### src/rtl/pipelined_rca_adder.sv
// Pipelined ripple-carry adder: {cout,sum} = a + b + cin, split into STAGES carry-chained slices.
// Latency STAGES cycles from input transfer to out_valid; one result per cycle when unstalled.
// Backpressure: a held output (out_valid && !out_ready) freezes every stage and drops in_ready.
//
// Ports:
//   clk, rst_n           rising-edge clock, synchronous active-low reset
//   a, b, cin            operands and carry-in, qualified by in_valid; in_ready = !stall
//   sum, cout            result, qualified by out_valid; consumed when out_ready
//   ovf                  signed overflow, aligned with sum (only with PIPELINED_RCA_ADDER_OVF_EN)
//
// Constraints: WIDTH must be a multiple of STAGES, WIDTH >= 2, 1 <= STAGES <= WIDTH.
// Optional feature macro: PIPELINED_RCA_ADDER_OVF_EN.

module pipelined_rca_adder #(
  parameter int WIDTH  = 16,
  parameter int STAGES = 4
) (
  input  logic             clk,
  input  logic             rst_n,
  input  logic [WIDTH-1:0] a,
  input  logic [WIDTH-1:0] b,
  input  logic             cin,
  input  logic             in_valid,
  output logic             in_ready,
  output logic [WIDTH-1:0] sum,
  output logic             cout,
  output logic             out_valid,
`ifdef PIPELINED_RCA_ADDER_OVF_EN
  output logic             ovf,
`endif
  input  logic             out_ready
);

  localparam int SLICE = WIDTH / STAGES;

  // One slice of full-adder cells rippling from bit 0 upward.
  // Returns {carry_out, sum_slice}.
  function automatic logic [SLICE:0] rca_slice(
    input logic [SLICE-1:0] x,
    input logic [SLICE-1:0] y,
    input logic             ci
  );
    logic             c;
    logic [SLICE-1:0] s;
    c = ci;
    s = '0;
    for (int i = 0; i < SLICE; i++) begin
      s[i] = x[i] ^ y[i] ^ c;
      c    = (x[i] & y[i]) | (c & (x[i] ^ y[i]));
    end
    return {c, s};
  endfunction

  // Global enable: the whole pipeline freezes while the output is held.
  logic stall;
  logic en;

  assign stall    = out_valid && !out_ready;
  assign en       = !stall;
  assign in_ready = !stall;

  // Each stage consumes the low slice of the operands it receives, forwards the
  // still-unconsumed upper operand bits, and appends its sum slice above the
  // sum slices produced by earlier stages. Register widths therefore differ per
  // stage: operands shrink by SLICE bits, the partial sum grows by SLICE bits.
  for (genvar k = 0; k < STAGES; k++) begin : g_stage
    localparam int REM  = WIDTH - k * SLICE;   // operand bits still to be added
    localparam int DONE = (k + 1) * SLICE;     // sum bits known after this stage

    logic [REM-1:0]  a_in;
    logic [REM-1:0]  b_in;
    logic            c_in;
    logic            v_in;
    logic [SLICE:0]  res;
    logic [DONE-1:0] s_next;

    logic            v_q;
    logic            c_q;
    logic [DONE-1:0] s_q;

    assign res = rca_slice(a_in[SLICE-1:0], b_in[SLICE-1:0], c_in);

    if (k == 0) begin : g_src
      assign a_in   = a;
      assign b_in   = b;
      assign c_in   = cin;
      assign v_in   = in_valid;
      assign s_next = res[SLICE-1:0];
    end else begin : g_src
      assign a_in   = g_stage[k-1].g_fwd.a_q;
      assign b_in   = g_stage[k-1].g_fwd.b_q;
      assign c_in   = g_stage[k-1].c_q;
      assign v_in   = g_stage[k-1].v_q;
      assign s_next = {res[SLICE-1:0], g_stage[k-1].s_q};
    end

    // Data registers only load on a real token so a bubble leaves the last
    // result on sum/cout instead of garbage.
    always_ff @(posedge clk) begin
      if (!rst_n) begin
        v_q <= 1'b0;
        c_q <= 1'b0;
        s_q <= '0;
      end else if (en) begin
        v_q <= v_in;
        if (v_in) begin
          c_q <= res[SLICE];
          s_q <= s_next;
        end
      end
    end

    // Upper operand slices skewed forward with the token; absent in the last stage.
    if (k < STAGES - 1) begin : g_fwd
      logic [REM-SLICE-1:0] a_q;
      logic [REM-SLICE-1:0] b_q;

      always_ff @(posedge clk) begin
        if (!rst_n) begin
          a_q <= '0;
          b_q <= '0;
        end else if (en && v_in) begin
          a_q <= a_in[REM-1:SLICE];
          b_q <= b_in[REM-1:SLICE];
        end
      end
    end

`ifdef PIPELINED_RCA_ADDER_OVF_EN
    // Carry into the MSB is recovered from the MSB sum bit (s = x ^ y ^ c),
    // so overflow = c_msb ^ cout without exposing the internal carry.
    if (k == STAGES - 1) begin : g_ovf
      logic ovf_q;

      always_ff @(posedge clk) begin
        if (!rst_n) begin
          ovf_q <= 1'b0;
        end else if (en && v_in) begin
          ovf_q <= res[SLICE] ^ res[SLICE-1] ^ a_in[SLICE-1] ^ b_in[SLICE-1];
        end
      end
    end
`endif
  end

  assign out_valid = g_stage[STAGES-1].v_q;
  assign cout      = g_stage[STAGES-1].c_q;
  assign sum       = g_stage[STAGES-1].s_q;

`ifdef PIPELINED_RCA_ADDER_OVF_EN
  assign ovf = g_stage[STAGES-1].g_ovf.ovf_q;
`endif

endmodule

### config.mk
export PLATFORM = asap7
export DESIGN_NAME = pipelined_rca_adder
export DESIGN_NICKNAME = d
export VERILOG_FILES = /design/src/rtl/pipelined_rca_adder.sv
export SDC_FILE = /design/constraint.sdc
export NUM_CORES = 1
export LEC_CHECK = 0
export ABC_AREA = 1
export BUFFER_PORTS_ARGS = -buffer_cell BUFx2_ASAP7_75t_R
export CAP_MARGIN = 20
export CORE_MARGIN = 1.5
export CORE_UTILIZATION = 55
export CORNER = TC
export DETAILED_ROUTE_END_ITERATION = 16
export GPL_TIMING_DRIVEN = 0
export PLACE_DENSITY_LB_ADDON = 0.15
export RECOVER_POWER = 50
export SKIP_CTS_REPAIR_TIMING = 1
export SLEW_MARGIN = 30
export SYNTH_ARGS = -nofsm -noshare
export SYNTH_HDL_FRONTEND = slang
export SYNTH_SLANG_ARGS = --single-unit
### constraint.sdc
# times in ps, capacitances in fF
create_clock -name clk -period 345 [get_ports clk]
set_input_delay 0 -clock clk [delete_from_list [all_inputs] [get_ports clk]]
set_output_delay 0 -clock clk [all_outputs]
set_load 2 [all_outputs]
# Word-level counts from Yosys, hierarchy flattened
# Index checks and enable logic that the tools add are counted.
[op_classes]
bitwise = 81
reduce_logical = 10
[op_table]
columns = ["cell", "count"]
rows = [
  ["AND 1 bit", 32],
  ["XOR 1 bit", 32],
  ["OR 1 bit", 16],
  ["AND reduction 2 bit", 4],
  ["logical AND 1 bit", 4],
  ["logical NOT 1 bit", 2],
  ["NOT 1 bit", 1],
]
[totals]
wordCells = 109
regBits = 96
inputBits = 37
out_inout_bits = 19

# Longest topological paths before layout
# Gate-level depths: netlist (run 1).
[depth]
ltp_word = 9
mapped_depth = 11
mapped_depth_nobuf = 11

# Worst setup path before layout (run 1)
# Ideal clock, no wire load.
[synth_timing]
path_type = "reg2reg"
from = "reg g_stage[0].g_fwd.a_q[0]"
to = "reg g_stage[1].s_q[7]"
synth_period_minus_slack_ps = 276.0
stages_incl_launch_ff = 12
n_path_buf = 0
setup_ps = 20.4
arrival_time_ps = 255.6
required_ps = 324.6
path_slack_ps = 69.0
cell_sequence = "DFFHQNx1 -> INVx1 -> FAx1 -> INVx1 -> FAx1 -> INVx1 -> FAx1 -> INVx1 -> FAx1 -> INVx1 -> OAI21x1 -> NOR2x1"
[synth_between]
elab_chain_len = 8
elab_cells_between_ends = 9
cone_classes = "bitwise (9)"
[synth_rtl]
columns = ["element", "line", "text"]
rows = [
  ["from (decl)", "115", "logic [REM-SLICE-1:0] a_q;"],
  ["from (signal assigned)", "123", "a_q <= a_in[REM-1:SLICE];"],
  ["XOR 1 bit", "49", "c = (x[i] & y[i]) | (c & (x[i] ^ y[i]));"],
  ["AND 1 bit", "49", ""],
  ["OR 1 bit (*)", "49", ""],
  ["AND 1 bit (*)", "49", ""],
  ["OR 1 bit (*)", "49", ""],
  ["AND 1 bit (*)", "49", ""],
  ["OR 1 bit (*)", "49", ""],
  ["XOR 1 bit (*)", "48", "s[i] = x[i] ^ y[i] ^ c;"],
  ["to (signal assigned)", "108", "s_q <= s_next;"],
  ["to (decl)", "79", "logic [DONE-1:0] s_q;"],
]
# Mark *: on every way between the ends. The rest lies on a longest branch, timed or not.
# A chain may end at the register's enable or synchronous reset.

# Worst setup path in the final report (run 1)
[layout_timing]
from = "reg g_stage[2].g_fwd.a_q[0]"
to = "reg g_stage[3].s_q[15] (netlist: sum[15])"
[layout_between]
elab_chain_len = 8
elab_cells_between_ends = 9
cone_classes = "bitwise (9)"
[layout_rtl]
columns = ["element", "line"]
rows = [
  ["from (decl)", "115"],
  ["from (signal assigned)", "123"],
  ["XOR 1 bit", "49"],
  ["AND 1 bit", "49"],
  ["OR 1 bit (*)", "49"],
  ["AND 1 bit (*)", "49"],
  ["OR 1 bit (*)", "49"],
  ["AND 1 bit (*)", "49"],
  ["OR 1 bit (*)", "49"],
  ["XOR 1 bit (*)", "48"],
  ["to (signal assigned)", "108"],
  ["to (decl)", "79"],
]
# Marked as above.

==> qor.log, run 1 <==
qor: outcome.run_status finished, final reports clean
qor: sta.max_slew.worst_pin.slew 61.91 ps
qor: power.power.density_cell_area 8631 mW/mm2
qor: routing.m3WireLength 535 um
qor: routing.dr.first_iter.drc_count 39
qor: cells_and_area.finalNonFillerCells 820
qor: global_routing.number_of_global_route_vias_before_repair 3761
qor: cells_and_area.fin_nets 788
qor: place.numPortBuffers 53
qor: routing.post_drt_via_cell_ratio 5.305
qor: sta.fin_hold_ws 2.447 ps
qor: cells_and_area.area_growth 22.84%
qor: sta.finalCriticalPeriod 288.2 ps
qor: sta.fmaxAchievable 3470 MHz
qor: sta.timing.final.max_slew_violations 0
qor: cells_and_area.final_core_util 70.29%
qor: floorplan.die-area 201.0 um2
qor: place.finalWeightedCongestion 0.5082
qor: floorplan.floorplan.die.height 14.18 um
qor: clock_tree.tritoncts built
qor: yosys.synth-seq-cells 96
qor: sta.slew-limit-headroom 80.65%
qor: sta.setup_slack 56.83 ps
qor: cells_and_area.commonest_non_fill_non_tap_cells_in_the_layout BUFx2, INVx1, OAI21x1, DFFHQNx1, AND2x2
qor: sta.fin_skew 4.491 ps
qor: global_routing.pin_count_of_the_biggest_net_entering_global_routing 16
qor: sta.final_hold_violating_endpoints 0
qor: floorplan.floorplan.initialDensity 57.22%
qor: setup_path.worst_r2r_startpoint g_stage[2].g_fwd.a_q[0]
qor: global_routing.grt_first_pass_wirelength 1.654 mm
qor: power.leakage 69.09 nW
qor: clock_tree.cts_htree_levels 3
qor: routing.remaining_drc_errors 0
qor: routing.route.layer.m2.wl 472 um
qor: routing.wire_per_inst 1.351 um
qor: yosys.mappedNetlistArea 68.75 um2
qor: routing.vias 4350
qor: setup_path.critical_path_class reg -> reg
qor: yosys.mappedNetlistNets 614
qor: floorplan.coreArea 120.1 um2
qor: clock_tree.total_clock_buffers_created_by_cts 9
qor: floorplan.core.rowCount 40
qor: setup_path.worstSetupEndpointType register
qor: place.detailed_place_hpwl 794.2 um
qor: floorplan.pin_count 56
qor: yosys.yosysWarningCount 1
qor: sta.setup_tns 0 ps
qor: global_routing.total_grt_overflow 0
qor: floorplan.die_width 14.18 um
qor: clock_tree.cts.path.max_buffers 2
qor: place.dp_cells 694
qor: global_routing.grt.total_usage 6.386%
qor: cells_and_area.mostFrequentLayoutCell BUFx2
qor: routing.drt_wl_total 1.108 mm
qor: yosys.ys_seq_area_share 40.72%
qor: yosys.synth_cells 561
qor: place.dpl_worst_slack 53.62 ps
qor: setup_path.arrival_time_of_the_worst_setup_path 342 ps
qor: sta.fin_crit_sh 83.53%
qor: clock_tree.clkTransAtPathRegs 28 ps
qor: cells_and_area.number_of_inserted_diodes 0
qor: routing.detail_route.first_pass.iterations 3
qor: routing.route.antenna.remaining_nets 0
qor: yosys.synth.avg_cell_area 0.1225 um2
qor: clock_tree.insertion_delay 66 ps
qor: worst_hold_path.timing.hold.worst.class in -> reg
qor: routing.m4_length 56 um
qor: worst_hold_path.worstHoldStart a[11]
qor: cells_and_area.proportion_of_layout_cells_with_a_drive_suffix_above_1 42.43%
qor: clock_tree.clock_sink_count 96
qor: sta.setup_repair_after_global_routing_missed_its_margin no
qor: setup_path.startpoint_type register
qor: sta.final-setup-viol-count 0
qor: setup_path.timing.critical_path.fanout_max 2
qor: setup_path.critPathLaunch g_stage[2].g_fwd.a_q[0]
qor: clock_tree.root_buf_cell BUFx4
qor: yosys.netlist-cell-type-count 15
qor: setup_path.required 399 ps
qor: job.maxCapViolCount 0
qor: power.peak_supply_drop 0.005091 V
==> area by class of cell <==
type	count	area, um2
fillers	633	35.69
multi-input cells	304	31.96
flip-flops and latches	96	27.99
repair buffers	163	11.88
inverters	129	5.642
plain buffers	32	2.901
well taps	80	2.333
clock buffers	12	1.443
clock inverters	4	0.2916
==> final timing paths <==
| path | to | cells after the start | slack (ps) |
|---|---|---|---|
| worst min register to register | out_valid | 1 | 59 |
| worst max register to register | sum[15] | 11 | 57 |
| worst min-delay path | g_stage[0].g_fwd.a_q[7] | 6 | 2 |
| worst max-delay path | sum[15] | 11 | 57 |
==> cell usage after synthesis <==
cell / count / area (um2)
BUFx2: 2 / 0.1458
INVx1: 129 / 5.642
OAI21x1: 96 / 11.20
NOR2x1: 82 / 7.173
AOI21x1: 4 / 0.4666
BUFx4f: 2 / 0.2333
BUFx5: 3 / 0.3499
DFFHQNx1: 96 / 27.99
OR2x2: 1 / 0.08748
FAx1: 16 / 3.266
BUFx6f: 4 / 0.5832
NOR2x2: 10 / 1.458
BUFx3: 21 / 1.837
AND2x2: 92 / 8.048
OR3x1: 3 / 0.2624
==> flip-flops by register name, summed over array words and instances (netlist names) <==
| register | cells |
|---|---|
| g_stage.g_fwd.b_q | 24 |
| g_stage.g_fwd.a_q | 24 |
| g_stage.c_q | 3 |
| out_valid | 1 |
| g_stage.s_q | 24 |
| g_stage.v_q | 3 |
| sum | 16 |
| cout | 1 |
==> cells by family (layout without fill, tap and decap cells) <==
logic type / count (synthesis) / count (layout) / synth area share [%]
DFF: 96 / 96 / 40.72
buffers and inverters: 161 / 340 / 12.79
and+or+nand+nor: 188 / 188 / 24.77
AOI/OAI and AO/OA: 100 / 100 / 16.97
adders and majority gates: 16 / 16 / 4.751
==> through the flow <==
step | area [um2] | power (W)
2_1_floorplan | 68.74 | 0.0005024
3_3_place_gp | 74.94 | 0.0005231
3_5_place_dp | 74.94 | 0.0005244
4_1_cts | 76.68 | 0.0007059
5_1_grt | 84.45 | 0.0007530
6_report | 84.45 | 0.0007289
==> power breakdown <==
group	internal, W	leakage [nW]	total, W	switching, W
combinational	0.0000852	45.4	0.000173	0.0000878
sequential	0.000353	21.5	0.000364	0.0000105
clock	0.0000814	2.13	0.000192	0.000111
total	0.000520	69.1	0.000729	0.000209
==> critical path, cell delays in order (launching register included) <==
cell	delay, ps
DFFHQNx1	58
INVx1	16
FAx1	24
INVx1	17
FAx1	22
INVx1	17
FAx1	24
INVx1	19
FAx1	41
INVx1	15
OAI21x1	11
NOR2x1	12
==> routing by layer <==
| layer | up-vias | GRT usage, % | share of wire (%) |
|---|---|---|---|
| M1 | 1944 | - | - |
| M2 | 2242 | 14.70 | 43 |
| M3 | 131 | 11.81 | 48 |
| M4 | 33 | 2.123 | 5.1 |
| M5 | 0 | 2.820 | 4.0 |
| M6 | 0 | 0 | 0 |
| M7 | - | 0 | 0 |
Note: power is estimated with default switching activity, not from simulation.
==> run 2: changes to the inputs <==
==> constraint.sdc (replaced) <==
# times in ps, capacitances in fF
create_clock -name clk -period 294 [get_ports clk]
set_input_delay 0 -clock clk [delete_from_list [all_inputs] [get_ports clk]]
set_output_delay 0 -clock clk [all_outputs]
set_load 2 [all_outputs]
==> run 2 against run 1 <==
Net effect: register-to-register slack worse by 50 ps; power grew 18%; die area unchanged; largest cell class unchanged; largest power group unchanged.
==> qor.log, run 2 (synthesis gave the netlist of run 1 again) <==
qor: outcome.run_status finished, final reports clean
qor: clock_tree.cts_htree_levels 3
qor: floorplan.coreArea 120.1 um2
qor: routing.drt_wl_total 1.112 mm
qor: routing.wire_per_inst 1.353 um
qor: floorplan.core.rowCount 40
qor: clock_tree.clock_sink_count 96
qor: sta.fmaxAchievable 3486 MHz
qor: setup_path.startpoint_type register
qor: global_routing.total_grt_overflow 0
qor: power.peak_supply_drop 0.005972 V
qor: sta.setup_slack 7.118 ps
qor: sta.setup_repair_after_global_routing_missed_its_margin yes
qor: routing.post_drt_via_cell_ratio 5.324
qor: clock_tree.cts.path.max_buffers 2
qor: sta.fin_skew 4.274 ps
qor: sta.final-setup-viol-count 0
qor: global_routing.pin_count_of_the_biggest_net_entering_global_routing 16
qor: place.dp_cells 694
qor: cells_and_area.reg_top3 g_stage.g_fwd.a_q: 24 flops, g_stage.g_fwd.b_q: 24 flops, g_stage.s_q: 24 flops
qor: cells_and_area.number_of_inserted_diodes 0
qor: routing.route.antenna.remaining_nets 0
qor: place.numPortBuffers 53
qor: routing.detail_route.first_pass.iterations 3
qor: sta.final_hold_violating_endpoints 0
qor: routing.vias 4376
qor: setup_path.required 347 ps
qor: sta.finalCriticalPeriod 286.9 ps
qor: sta.fin_hold_ws 2.497 ps
qor: floorplan.floorplan.die.height 14.18 um
qor: sta.slew-limit-headroom 80.97%
qor: floorplan.pin_count 56
qor: worst_hold_path.timing.hold.worst.class in -> reg
qor: cells_and_area.mostFrequentLayoutCell BUFx2
qor: routing.remaining_drc_errors 0
qor: global_routing.grt_first_pass_wirelength 1.654 mm
qor: place.detailed_place_hpwl 794.2 um
qor: floorplan.floorplan.initialDensity 57.22%
qor: cells_and_area.commonest_non_fill_non_tap_cells_in_the_layout BUFx2, INVx1, OAI21x1, DFFHQNx1, AND2x2
qor: global_routing.number_of_global_route_vias_before_repair 3761
qor: cells_and_area.proportion_of_layout_cells_with_a_drive_suffix_above_1 43.13%
qor: power.power 0.0008566 W
qor: clock_tree.root_buf_cell BUFx4
qor: clock_tree.total_clock_buffers_created_by_cts 9
qor: global_routing.grt.total_usage 6.386%
qor: place.dpl_worst_slack 2.617 ps
qor: cells_and_area.finalNonFillerCells 822
qor: cells_and_area.area_growth 23.16%
qor: setup_path.timing.critical_path.fanout_max 2
qor: routing.dr.first_iter.drc_count 39
qor: clock_tree.tritoncts built
qor: sta.max_slew.worst_pin.slew 60.89 ps
qor: job.maxCapViolCount 0
qor: setup_path.worstSetupEndpointType register
qor: setup_path.arrival_time_of_the_worst_setup_path 340 ps
qor: setup_path.critical_path_class reg -> reg
qor: clock_tree.insertion_delay 66 ps
qor: floorplan.die-area 201.0 um2
qor: power.leakage 69.44 nW
qor: cells_and_area.fin_nets 790
qor: sta.timing.final.max_slew_violations 0
qor: power.power.density_cell_area 10120 mW/mm2
qor: floorplan.die_width 14.18 um
qor: clock_tree.clkTransAtPathRegs 28 ps
qor: place.finalWeightedCongestion 0.5082
qor: sta.fin_crit_sh 97.58%
## run 2: worst max-delay path: stages, from the launching register on
cell      delay (ps)
DFFHQNx1          58
INVx1             16
FAx1              23
INVx1             17
FAx1              22
INVx1             17
FAx1              22
INVx1             17
FAx1              42
INVx1             16
OAI21x1           12
NOR2x1            12
## run 2: metal layers
layer / up-vias / wire [um] / track usage (%)
M1: 1949 / - / -
M2: 2259 / 466 / 14.70
M3: 135 / 542 / 11.81
M4: 33 / 58 / 2.123
M5: 0 / 44 / 2.820
M6: 0 / 0 / 0
M7: - / 0 / 0
## run 2: area by class of cell
| type | instances | area (um2) |
|---|---|---|
| Tap cell | 80 | 2.333 |
| Fill cell | 637 | 35.47 |
| Buffer | 32 | 2.901 |
| Multi-Input combinational cell | 304 | 31.96 |
| Timing Repair Buffer | 165 | 12.04 |
| Clock buffer | 12 | 1.443 |
| Sequential cell | 96 | 27.99 |
| Inverter | 129 | 5.701 |
| Clock inverter | 4 | 0.2916 |
## run 2: report_power, final
group | switching, W | internal (W) | leakage (nW)
clock network | 0.000130 | 0.0000955 | 2.13
logic | 0.000103 | 0.000100 | 45.8
registers | 0.0000127 | 0.000415 | 21.5
## run 2: path summary, 6_finish.rpt
path	startpoint	to	slack [ps]	cells past startpoint
worst min-delay path	a[12]	g_stage[0].g_fwd.a_q[8]	2	6
worst min register to register	g_stage[2].v_q	out_valid	59	1
worst max-delay path	g_stage[1].c_q	g_stage[2].s_q[11]	7	11
worst max register to register	g_stage[1].c_q	g_stage[2].s_q[11]	7	11
## run 2: metrics by stage
step / util [%] / setup TNS, ps / area [um2]
global route: 70.47 / -31.54 / 84.67
floorplan: - / 0 / 68.74
global placement: 62.38 / 0 / 74.94
finish: 70.47 / 0 / 84.67
detailed placement: 62.38 / 0 / 74.94
CTS: 63.82 / 0 / 76.68
==> run 3: changes to the inputs <==
--- a/config.mk
+++ b/config.mk
@@ -5,7 +5,7 @@
 export SDC_FILE = /design/constraint.sdc
 export NUM_CORES = 1
 export LEC_CHECK = 0
-export ABC_AREA = 1
+export ABC_AREA = 0
 export BUFFER_PORTS_ARGS = -buffer_cell BUFx2_ASAP7_75t_R
 export CAP_MARGIN = 20
 export CORE_MARGIN = 1.5
==> run 3 against run 2 <==
Net effect: final cell count decreased by 10%; die area shrank 10%; critical endpoint unchanged; design area is 9.4% lower; worst hold slack improved by 2.7 ps; via count rose by 2.1%; register-to-register slack worse by 32 ps; the run now ends with setup timing unresolved; largest power group unchanged; synthesized area is 13% lower.
==> qor.log, run 3 <==
qor: cells_and_area.finalNonFillerCells 738
qor: sta.finalCriticalPeriod 319.3 ps
qor: routing.wire_per_inst 1.659 um
qor: yosys.mappedNetlistArea 59.72 um2
qor: clock_tree.root_buf_cell BUFx2
qor: floorplan.core.rowCount 38
qor: yosys.most_used_standard_cell_by_instance_count_after_synthesis INVx1
qor: worst_hold_path.worstHoldStart b[3]
qor: yosys.yosys-top-cells-count INVx1, DFFHQNx1, OA211x2
qor: global_routing.total_grt_overflow 0
qor: cells_and_area.commonest_non_fill_non_tap_cells_in_the_layout BUFx2, INVx1, DFFHQNx1
qor: setup_path.startpoint_type register
qor: yosys.largest_cells_by_area_after_synthesis DFFHQNx1, OA211x2, INVx1, OR3x1, FAx1
qor: global_routing.grt.total_usage 7.069%
qor: place.numPortBuffers 54
qor: cells_and_area.mostFrequentLayoutCell BUFx2
qor: sta.fmaxAchievable 3132 MHz
qor: worst_hold_path.timing.hold.worst.class in -> reg
qor: sta.setup_repair_after_global_routing_missed_its_margin yes
qor: yosys.yosys.area_share.simple 14.70%
qor: yosys.yosysWarningCount 1
qor: yosys.netlist.area_leader.share 46.88%
qor: clock_tree.insertion_delay 72 ps
qor: outcome.run_status complete, but fails checks
qor: global_routing.pin_count_of_the_biggest_net_entering_global_routing 17
qor: setup_path.worst_path_largest_cell_delay 65 ps
qor: sta.fin_crit_sh 108.6%
qor: floorplan.coreArea 106.4 um2
qor: setup_path.timing.critical_path.cells INVx2 -> FAx1 -> INVx1 -> FAx1 -> INVx1 -> FAx1 -> INVx1 -> FAx1 -> INVx1 -> OR3x1 -> OA211x2
qor: yosys.netlist-cell-type-count 16
qor: sta.max_slew.worst_pin.slew 62.80 ps
qor: global_routing.grt_first_pass_wirelength 1.681 mm
qor: place.finalWeightedCongestion 0.5318
qor: floorplan.pin_count 56
qor: setup_path.master_of_the_slowest_instance_on_the_critical_path DFFHQNx1
qor: setup_path.worstSetupEndpointType register
qor: routing.dr.first_iter.drc_count 138
qor: sta.timing.final.max_slew_violations 0
qor: sta.setup_slack -25.28 ps
qor: clock_tree.cts.path.max_buffers 2
qor: floorplan.floorplan.die.height 13.42 um
qor: routing.post_drt_via_cell_ratio 6.054
qor: clock_tree.cts_htree_levels 3
qor: power.power.density_cell_area 10950 mW/mm2
qor: cells_and_area.proportion_of_layout_cells_with_a_drive_suffix_above_1 49.85%
qor: yosys.synth_cells 470
qor: global_routing.number_of_global_route_vias_before_repair 3675
qor: power.leakage 67.76 nW
qor: yosys.mappedNetlistNets 523
qor: outcome.violations setup timing
qor: clock_tree.clkTransAtPathRegs 53 ps
qor: clock_tree.tritoncts built
qor: yosys.synth-xor-area-share 0%
qor: place.detailed_place_hpwl 800.3 um
qor: place.dpl_worst_slack -20.39 ps
qor: cells_and_area.area_growth 28.47%
qor: sta.slew-limit-headroom 80.37%
qor: yosys.postSynth.asyncResetShare 0%
qor: sta.fin_skew 9.315 ps
qor: floorplan.die_width 13.42 um
qor: routing.detail_route.first_pass.iterations 4
qor: floorplan.die-area 180.1 um2
qor: routing.drt_wl_total 1.224 mm
qor: routing.route.antenna.remaining_nets 0
qor: yosys.synth-seq-cells 96
qor: power.peak_supply_drop 0.007489 V
qor: place.placedInstanceArea 65.87 um2
qor: sta.final_hold_violating_endpoints 0
qor: job.maxCapViolCount 0
qor: clock_tree.clock_sink_count 96
qor: floorplan.floorplan.initialDensity 56.14%
qor: routing.remaining_drc_errors 0
qor: setup_path.timing.critical_path.fanout_max 2
qor: cells_and_area.number_of_inserted_diodes 0
qor: cells_and_area.fin_nets 710
qor: yosys.synth.avg_cell_area 0.1271 um2
qor: cells_and_area.reg_top3 g_stage.g_fwd.a_q: 24 flops, g_stage.g_fwd.b_q: 24 flops, g_stage.s_q: 24 flops
qor: cells_and_area.finish.instance_area 76.72 um2
qor: routing.vias 4468
qor: clock_tree.total_clock_buffers_created_by_cts 9
qor: yosys.synth_adder_area_share 5.469%
qor: yosys.netlist.top_cell.by_area DFFHQNx1
qor: yosys.ys_seq_area_share 46.88%
qor: setup_path.critPathLaunch g_stage[1].c_q
qor: place.dp_cells 600
qor: setup_path.critical_path_class reg -> reg
qor: setup_path.arrival_time_of_the_worst_setup_path 390 ps
qor: sta.final-setup-viol-count 6
qor: yosys.synth_compound_area_share 18.87%
qor: yosys.synthFlopType DFFHQNx1
qor: yosys.combinational_family_with_the_most_area_after_synthesis compound AO/OA/AOI/OAI gates
qor: setup_path.worst_r2r_startpoint g_stage[1].c_q
qor: setup_path.required 365 ps
==> run 3: metal layers <==
metal  up-vias  wire length (um)  track usage, %
M7           -                 0               0
M6           0                 0               0
M5           0                23           2.280
M4          26                91           2.834
M3         224               632           13.62
M2        2373               477           15.92
M1        1845                 -               -
==> run 3: logic make-up (layout without fill, tap and decap cells) <==
group           Yosys count  after routing
simple gates             99             99
flops                    96             96
compound gates           97             97
buf+inv                 162            354
fa+ha+maj                16             16
==> run 3: layout make-up <==
cell class,instances,area [um2]
timing repair buffer,176,12.87
fill,535,29.66
inverter,127,5.628
buffer,35,2.668
clock inverter,3,0.2916
tap,76,2.216
sequential,96,27.99
clock buffer,13,1.852
multi-input combinational,212,23.20
==> run 3: final timing paths <==
kind / end / slack [ps] / depth (start not counted)
worst max-delay path: g_stage[2].s_q[11] / -25 / 11
worst min-delay path: g_stage[0].c_q / 5 / 5
worst max register to register: g_stage[2].s_q[11] / -25 / 11
worst min register to register: sum[8] / 74 / 2
==> run 3: where the power goes <==
| group | switching [W] | total (W) | internal (W) |
|---|---|---|---|
| Sequential | 0.0000114 | 0.000424 | 0.000413 |
| Clock | 0.000137 | 0.000262 | 0.000125 |
| Combinational | 0.0000692 | 0.000154 | 0.0000847 |
| Total | 0.000218 | 0.000840 | 0.000622 |
==> run 3: worst max-delay path: cells and delay by family, from the launching register on <==
family | cells | cell delay [ps]
AOI/OAI and AO/OA | 1 | 35
adders and majority gates | 4 | 110
buffers and inverters | 5 | 79
DFF | 1 | 65
and+or+nand+nor | 1 | 28
==> run 3: through the flow <==
| step | utilization [%] | TNS [ps] | power (W) | hold slack, ps |
|---|---|---|---|---|
| after floorplan | - | -9.257 | 0.0005359 | 19.40 |
| after global placement | 61.92 | -52.36 | 0.0005579 | 35.66 |
| after detailed placement | 61.92 | -60.99 | 0.0005593 | 35.87 |
| after CTS | 63.94 | -92.15 | 0.0008034 | -48.47 |
| after global routing | 72.12 | -174.9 | 0.0008616 | 2.425 |
| final | 72.12 | -80.59 | 0.0008402 | 5.244 |
